--- src/rtl/rr_arb_hold.sv ---
// Round-robin arbiter with a registered one-hot grant.
// The grant is held until the downstream accepts the last beat.
`timescale 1ns/1ps
module rr_arb_hold #(
  parameter  int W     = 8,
  localparam int IDX_W = $clog2(W)
) (
  input  logic             clk,
  input  logic             arst_n,
  input  logic [W-1:0]     i_req,
  input  logic             i_ack,
  input  logic             i_last,
  output logic [W-1:0]     o_gnt,
  output logic             o_gnt_vld,
  output logic [IDX_W-1:0] o_gnt_idx
);

  typedef enum logic {
    IDLE  = 1'b0,
    GRANT = 1'b1
  } state_t;

  state_t         state;
  state_t         state_nxt;
  logic [W-1:0]   gnt;
  logic [W-1:0]   gnt_nxt;
  logic [W-1:0]   ptr;
  logic [W-1:0]   ptr_nxt;
  logic           done;

  function automatic logic [W-1:0] lowest(
    input logic [W-1:0] x
  );
    return x & (~x + W'(1));
  endfunction

  // bits strictly above the one-hot pointer
  function automatic logic [W-1:0] above_of(
    input logic [W-1:0] p
  );
    return ~(p | (p - W'(1)));
  endfunction

  // first requester after p, wrapping to the lowest
  function automatic logic [W-1:0] pick(
    input logic [W-1:0] r,
    input logic [W-1:0] p
  );
    logic [W-1:0] above;
    above = r & above_of(p);
    return (|above) ? lowest(above) : lowest(r);
  endfunction

  assign done = i_ack & i_last;

  // state, grant and priority pointer registers
  always_ff @(posedge clk or negedge arst_n) begin
    if (!arst_n) begin
      state <= IDLE;
      gnt   <= '0;
      ptr   <= {1'b1, {(W-1){1'b0}}};
    end else begin
      state <= state_nxt;
      gnt   <= gnt_nxt;
      ptr   <= ptr_nxt;
    end
  end

  // next grant: issue from idle, rotate only when a transaction ends
  always_comb begin
    state_nxt = state;
    gnt_nxt   = gnt;
    ptr_nxt   = ptr;
    unique case (state)
      IDLE: begin
        if (|i_req) begin
          state_nxt = GRANT;
          gnt_nxt   = pick(i_req, ptr);
        end
      end
      GRANT: begin
        if (done) begin
          ptr_nxt   = gnt;
          gnt_nxt   = pick(i_req & ~gnt, gnt);
          state_nxt = (|gnt_nxt) ? GRANT : IDLE;
        end
      end
    endcase
  end

  // outputs decoded from the registered grant
  always_comb begin
    o_gnt     = gnt;
    o_gnt_vld = |gnt;
    o_gnt_idx = '0;
    for (int i = 0; i < W; i++) begin
      if (gnt[i]) o_gnt_idx = o_gnt_idx | IDX_W'(i);
    end
  end

endmodule

--- config.mk ---
export PLATFORM = asap7
export DESIGN_NAME = rr_arb_hold
export DESIGN_NICKNAME = d
export VERILOG_FILES = /design/src/rtl/rr_arb_hold.sv
export SDC_FILE = /design/constraint.sdc
export NUM_CORES = 1
export LEC_CHECK = 0
export ABC_AREA = 1
export BUFFER_PORTS_ARGS = -buffer_cell BUFx4_ASAP7_75t_R
export CAP_MARGIN = 20
export CORE_MARGIN = 0.5
export CORE_UTILIZATION = 40
export CORNER = TC
export CTS_CLUSTER_SIZE = 40
export DETAILED_ROUTE_END_ITERATION = 10
export PLACE_DENSITY = 0.69
export SYNTH_ARGS = -nofsm -noshare
export SYNTH_HDL_FRONTEND = slang
export SYNTH_SLANG_ARGS = --single-unit
--- constraint.sdc ---
# times in ps, capacitances in fF
create_clock -name clk -period 400 [get_ports clk]
set_input_delay 20 -clock clk [delete_from_list [all_inputs] [get_ports clk]]
set_output_delay 20 -clock clk [all_outputs]
set_load 2 [all_outputs]
==> out/metrics.yaml, run 1 <==
grt:
  grt_pass1_wl_um: 787
  track_usage_pct: 8.071
  grt_pass1_vias: 1714
  grt_max_degree: 18
  grt.overflow.total: 0
timing:
  fin_setup_tns_ps: 0
  worst_slew_pin_slew_ps: 79.91
  worst_clock_skew_ps: 3.527
  hold-worst-slack_ps: 6.382
  max_slew_margin_pct: 75.03
  rsz0062_at_grt: "no"
  fin_crit_sh_pct: 79.88
  fmax_mhz: 3130
  finalSetupViolations: 0
  period_needed_ps: 319.5
  slew_viol_final: 0
  hold_viol_final: 0
route:
  via_per_inst: 6.144
  m3_length_um: 229
  dr.pass1.iters: 2
  first_iter_violations: 35
  num_vias: 1880
  route.detailed.drc: 0
  m4_length_um: 45
  ant_nets: 0
  wl_m2_um: 190
  wl_um: 474
  wl_per_cell_um: 1.549
hold_path:
  worstHoldStart: "i_req[0]"
  min_path_cells: 3
  hold_class: "input port to flip-flop"
  whs_endpoint: "o_gnt[0]"
job:
  max_cap_viol_count: 0
status:
  outcome: "completed"
critical_path:
  crit_required_ps: 427
  worst-setup-path-type: "flip-flop to flip-flop"
  end_kind: "flip-flop"
  crit_arrival_ps: 346
  r2r_setup_slack_ps: 80
  ff2ff_path_depth: 10
  start_kind: "flip-flop"
  regToRegStartpoint: "o_gnt[1]"
  r2r_end: "state"
  critPathMaxFanout: 7
place:
  numPortBuffers: 23
  routabilityCongestion: 0.5431
  dp_hpwl_um: 393.1
  place.detailed.instances: 300
synthesis:
  ys_seq_elements: 17
  yosys.area.top_type: "DFFASRHQNx1"
  syn_inst: 207
  synth_area_per_cell_um2: 0.1167
  yosysWarnings: 1
  yosysUniqueCellTypes: 28
  syn_area_um2: 24.16
  synth_seq_area_share_pct: 26.67
  synth_top_area_share_pct: 26.67
  synth_area_leaders: "DFFASRHQNx1 (27%), NAND2x1 (11%), OAI21x1 (11%), NOR2x1 (6.9%), AOI21x1 (6.3%)"
floorplan:
  die_w_um: 8.771
  io_pins: 24
  dieArea_um2: 76.93
  initial_utilization_pct: 41.38
  std_cell_rows: 28
  coreArea_um2: 58.38
  fp.dieH_um: 8.771
cts:
  clk_latency_ps: 45
  cts_sinks: 17
  clk_path_buf_depth: 2
  cts_tree: "built"
  cts_htree_levels: 1
  path_clk_slew_ps: 29
  root_buffer: "BUFx2"
  cts_buffers: 3
  postCtsSetupBuffers: 0
power_and_ir_drop:
  ir_worst_vdd_v: 0.002481
  p_per_area_nw_per_um2: 15130
  p_comb_share_pct: 71.1
  pwr-share-seq_pct: 23.0
  p_sw_share_pct: 52.29
  total_leakage_power_uw: 0.01969
  clock_power_share_pct: 5.9
  intPower_uw: 209.0
  switchingPower_uw: 229.2
finish:
  drive_gt1_share_pct: 20.40
  multi_input_area_um2: 15.59
  instances_no_fill: 306
  nets: 263
  n_fill_cell: 314
  regArea_um2: 6.444
  n_antenna_cell: 0
  area_delta_synth_final_pct: 19.92
-- routing by layer --
layer	vias up	GRT usage [%]	share of wire, %
M2	1012	19.98	40
M4	17	1.182	9.5
M5	0	1.741	2.1
M1	746	-	-
M3	105	16.16	48
M6	0	0	0
M7	-	0	0
-- stage by stage --
stage          total power [µW]  setup WS [ps]  area [µm²]  utilization (%)
2_1_floorplan             361.0          96.05       24.86                -
3_3_place_gp              413.7          84.74       28.53            48.88
3_5_place_dp              414.4          81.06       28.53            48.88
4_1_cts                   440.5          81.62       28.97            49.63
5_1_grt                   458.6          64.85       28.97            49.63
6_report                  438.2          80.47       28.97            49.63
-- critical path: stages (launching register included) --
cell and delay (ps):
DFFASRHQNx1 90, NAND2x2 24, NAND2x1 23, NAND2x1 23
NOR3x2 28, NAND3x2 26, OAI21x1 25, NOR2x1 18
NAND2x1 16, NOR2x1 13, OAI21x1 12
-- flip-flops by register name, indices dropped and copies added (netlist names) --
signal and count:
state 1, ptr 8, o_gnt 8
-- layout by cell type, fill, tap and decap left out, types with 2 or more instances in the layout --
master and count:
NAND2x1 30, NOR2x1 19, AND3x1 13, AOI211x1 2
NAND3x1 4, NAND2x2 2, OR3x1 12, AO21x1 13
BUFx3 2, INVx1 31, INVx2 3, AOI21x1 13
TIEHIx1 17, DFFASRHQNx1 17, BUFx4 23, BUFx2 6
OAI21x1 22, NAND3x2 2, OR4x1 4, AND2x2 6
-- power groups by stage --
| stage | Sequential [µW] | Clock, µW | Combinational, µW |
|---|---|---|---|
| 3_5_place_dp | 102 | 0 | 312 |
| 4_1_cts | 101 | 26.5 | 313 |
| 6_report | 101 | 25.9 | 312 |
| 2_1_floorplan | 99.8 | 0 | 261 |
| 3_3_place_gp | 102 | 0 | 312 |
| 5_1_grt | 103 | 27.8 | 328 |
-- Yosys cell counts, drive strengths merged --
library cell,n
AND4,1
NOR2,19
TIEHI,1
AND2,7
NAND2,32
AOI21,13
BUF,4
NAND3,6
NOR3,1
OA21,1
INV,35
OR2,1
AO21,14
AND3,13
OR3,12
OR4,4
DFFASRHQN,17
OAI21,22
AOI211,2
OA211,1
AOI22,1
-- worst max-delay path by stage --
stage,end,slack (ps),from,cells after the start
3_3_place_gp,state,85,o_gnt[2],11
4_1_cts,state,82,o_gnt[1],10
3_5_place_dp,state,81,o_gnt[1],10
6_report,state,80,o_gnt[1],10
5_1_grt,state,65,o_gnt[1],10
2_1_floorplan,state,96,o_gnt[1],11
-- final cells by class --
class | count | area share, %
clock buffer | 4 | 1.007
inverter | 35 | 5.536
multi-input combinational | 150 | 53.80
sequential | 17 | 22.24
tap | 56 | 5.637
tie | 17 | 2.567
timing repair buffer | 27 | 9.210
-- kinds of logic (layout without fill, tap and decap cells) --
kind of cell | count (synthesis) | in the layout | share of synthesized area [%]
AND/OR/NAND/NOR | 96 | 96 | 39.53
AO/OA/AOI/OAI | 54 | 54 | 24.98
buffers and inverters | 39 | 66 | 8.630
flip-flops | 17 | 17 | 26.67
other | 1 | 17 | 0.1811
-- what timing repair did --
action | CTS | global route
hold buffers | 2 | 0
hold endpoints to repair | 17 | 0
resized for setup | 0 | 0
Note: power is estimated with default switching activity, not from simulation.
==> run 2: changes to the inputs <==
ABC_AREA = 0   (was 1)
PLACE_DENSITY = 0.72   (was 0.69)
clock period = 260 ps   (was 400 ps; I/O delays follow)
==> run 2 against run 1 <==
Against the previous run:
- global-route usage grew 2.1 points
- the flow now finishes with violations (setup timing)
- sequential power grew 56%
- largest cell class unchanged
- design area grew 11%
- worst hold slack lost 1.9 ps
- largest power group unchanged
- fmax grew 4.8%
- first-iteration DRC count shrank 40%
- wire length grew 16%
- sequential share of layout area shrank 2.1 points
- count of clock-buffer cells in the layout shrank 1
- register-to-register slack lost 130 ps
- critical endpoint unchanged
- area after synthesis shrank 7.1%
==> out/metrics.yaml, run 2 <==
cts:
  clk_latency_ps: 47  # +2 ps
  cts_tree: "built"
  cts_htree_levels: 1  # unchanged
  root_buffer: "BUFx2"
  clk_path_buf_depth: 2  # unchanged
  path_clk_slew_ps: 35  # +6 ps
  cts_sinks: 17  # unchanged
  cts_buffers: 3  # unchanged
timing:
  setup_slack_ps: -45.03  # -125.5 ps
  max_slew_margin_pct: 75.69  # +0.67 points
  fin_crit_sh_pct: 117.3  # +37 points
  slew_viol_final: 0  # unchanged
  finalSetupViolations: 9  # +9
  hold_viol_final: 0  # unchanged
  worst_clock_skew_ps: 3.788  # +0.2609 ps
  period_needed_ps: 305.0  # -14.50 ps
  fmax_mhz: 3278  # +4.8%
  worst_slew_pin_slew_ps: 77.78  # -2.130 ps
  rsz0062_at_grt: "yes"
  fin_setup_tns_ps: -307.1  # -307.1 ps
floorplan:
  fp.dieH_um: 8.492  # -3.2%
  initial_utilization_pct: 41.33  # -0.053 points
  dieArea_um2: 72.11  # -6.3%
  die_w_um: 8.492  # -3.2%
  io_pins: 24  # unchanged
  std_cell_rows: 27  # -3.6%
  coreArea_um2: 54.33  # -6.9%
route:
  wl_m2_um: 196  # +3.2%
  via_per_inst: 6.526  # +6.2%
  route.detailed.drc: 0  # unchanged
  ant_nets: 0  # unchanged
  wl_um: 550  # +16%
  first_iter_violations: 21  # -40%
  wl_per_cell_um: 1.652  # +6.6%
  dr.pass1.iters: 4  # +2
  m3_length_um: 285  # +24%
  m4_length_um: 48  # +6.7%
  num_vias: 2173  # +16%
place:
  dp_hpwl_um: 448.4  # +14%
  numPortBuffers: 23  # unchanged
  place.detailed.instances: 317  # +5.7%
  routabilityCongestion: 0.5629  # +3.6%
finish:
  layout_common_cells: "BUFx3 (56), INVx1 (28), BUFx4 (23), DFFASRHQNx1 (17), TIEHIx1 (17)"
  drive_gt1_share_pct: 43.73  # +23 points
  nets: 292  # +11%
  n_antenna_cell: 0  # unchanged
  instances_no_fill: 333  # +8.8%
  n_fill_cell: 334  # +6.4%
  mostFrequentLayoutCell: "BUFx3"
  area_delta_synth_final_pct: 42.73
  postLayoutCoreUtil_pct: 58.99  # +9.4 points
synthesis:
  synth_most_common_cell: "INVx1"
  ys_async_sr_fraction_pct: 100.0  # unchanged
  syn_area_um2: 22.45  # -7.1%
  ys_seq_elements: 17  # unchanged
  syn_inst: 189  # -8.7%
  yosysUniqueCellTypes: 30  # +7.1%
  ys_top_cells_by_count: "INVx1 (28), DFFASRHQNx1 (17), NAND2x1 (16)"
  synth_top_area_share_pct: 28.70  # +2.0 points
  yosysWarnings: 1  # unchanged
  synth_seq_area_share_pct: 28.70  # +2.0 points
  synth-main-ff-cell: "DFFASRHQNx1"
  synth_area_leaders: "DFFASRHQNx1 (29%), NAND2x1 (6.2%), OA21x2 (5.9%), INVx1 (5.5%), AO32x1 (5.2%)"
  yosys.area.top_type: "DFFASRHQNx1"
  synth_area_per_cell_um2: 0.1188  # +1.8%
job:
  max_cap_viol_count: 0  # unchanged
grt:
  grt.overflow.total: 0  # unchanged
  grt_max_degree: 20  # +2
  grt_pass1_wl_um: 892  # +13%
  grt_pass1_vias: 2024  # +18%
  track_usage_pct: 10.16  # +2.1 points
critical_path:
  start_kind: "flip-flop"
  worst-setup-path-type: "flip-flop to flip-flop"
  crit_required_ps: 305  # -122 ps
  crit_arrival_ps: 350  # +4 ps
  end_kind: "flip-flop"
  critPathMaxFanout: 8  # +1
hold_path:
  hold_class: "input port to asynchronous set/reset pin"
power_and_ir_drop:
  ir_worst_vdd_v: 0.004406  # +78%
  total_leakage_power_uw: 0.02568  # +30%
  p_per_area_nw_per_um2: 24110  # +59%
status:
  outcome: "complete, but fails checks"
  violations: "setup timing"
[run 2: cell types whose count changed after synthesis, moves of 4 or more]
cell     before  now
AND4x1        1    8
AO21x1       13    6
OA211x2       1    5
AOI21x1      13    0
BUFx3         0    4
AND5x1        0    4
OAI21x1      22    6
AO32x1        0   10
NAND2x1      30   16
NOR2x1       19    6
OR5x1         0    4
OA21x2        1   13
[run 2: routing by layer]
layer / vias to the layer above / track usage, % / share of wire (%)
M3: 130 / 22.13 / 52
M1: 853 / - / -
M5: 0 / 3.059 / 3.3
M7: - / 0 / 0
M2: 1163 / 22.51 / 36
M4: 27 / 1.195 / 8.7
M6: 0 / 0 / 0
[run 2: where the power goes]
group	total [µW]	switching, µW	internal [µW]
combinational	573	253	319
clock	42.5	28.6	13.9
sequential	158	36.2	121
[run 2: critical path: stages (launching register included)]
cell	delay (ps)
DFFASRHQNx1	86
AND5x2	41
AO21x1	24
OA211x2	47
AO32x1	39
OR4x1	38
OA22x2	26
[run 2: stage by stage]
stage,hold slack [ps],cell area (µm²),power (µW),setup slack (ps)
3_5_place_dp,22.16,30.55,694.6,-46.29
4_1_cts,4.262,31.43,749.1,-44.96
2_1_floorplan,-13.67,23.52,510.0,-39.83
6_report,4.446,32.05,772.7,-45.03
5_1_grt,3.308,32.05,798.7,-46.92
3_3_place_gp,21.62,30.55,691.6,-43.39
[run 2: final cells by class]
type / instances / area [µm²] / share of cell area [%]
Tap cell: 54 / 1.575 / 4.914
Multi-Input combinational cell: 130 / 14.07 / 43.90
Clock inverter: 1 / 0.08748 / 0.2730
Sequential cell: 17 / 6.444 / 20.11
Inverter: 28 / 1.225 / 3.822
Tie cell: 17 / 0.7436 / 2.320
Clock buffer: 3 / 0.2187 / 0.6824
Timing Repair Buffer: 83 / 7.684 / 23.98
[run 2: path summary, 6_finish.rpt]
check | from | endpoint | slack [ps] | cells after the start
max | o_gnt[0] | state | -45 | 6
min | arst_n | ptr[6] | 4 | 3
max reg2reg | o_gnt[0] | state | -45 | 6
min reg2reg | ptr[5] | ptr[5] | 84 | 2
max in group asynchronous | arst_n | ptr[7] | 211 | 3
min in group clk | i_req[2] | o_gnt[2] | 21 | 4
[run 2: what timing repair did]
| item | in CTS | in global routing |
|---|---|---|
| pin swaps | 17 | 17 |
| resized for setup | 1 | 0 |
| hold endpoints to repair | 17 | 0 |
| hold buffers | 2 | 0 |
| setup buffers | 3 | 7 |
| endpoints found under the setup margin | 9 | 10 |
[run 2: cells by family (layout without fill, tap and decap cells)]
group	Yosys count	count (layout)	share of synthesized area, %
DFF	17	17	28.70
buffers and inverters	41	115	10.78
AOI/OAI and AO/OA	52	52	27.47
and+or+nand+nor	78	78	32.86
other	1	17	0.1948
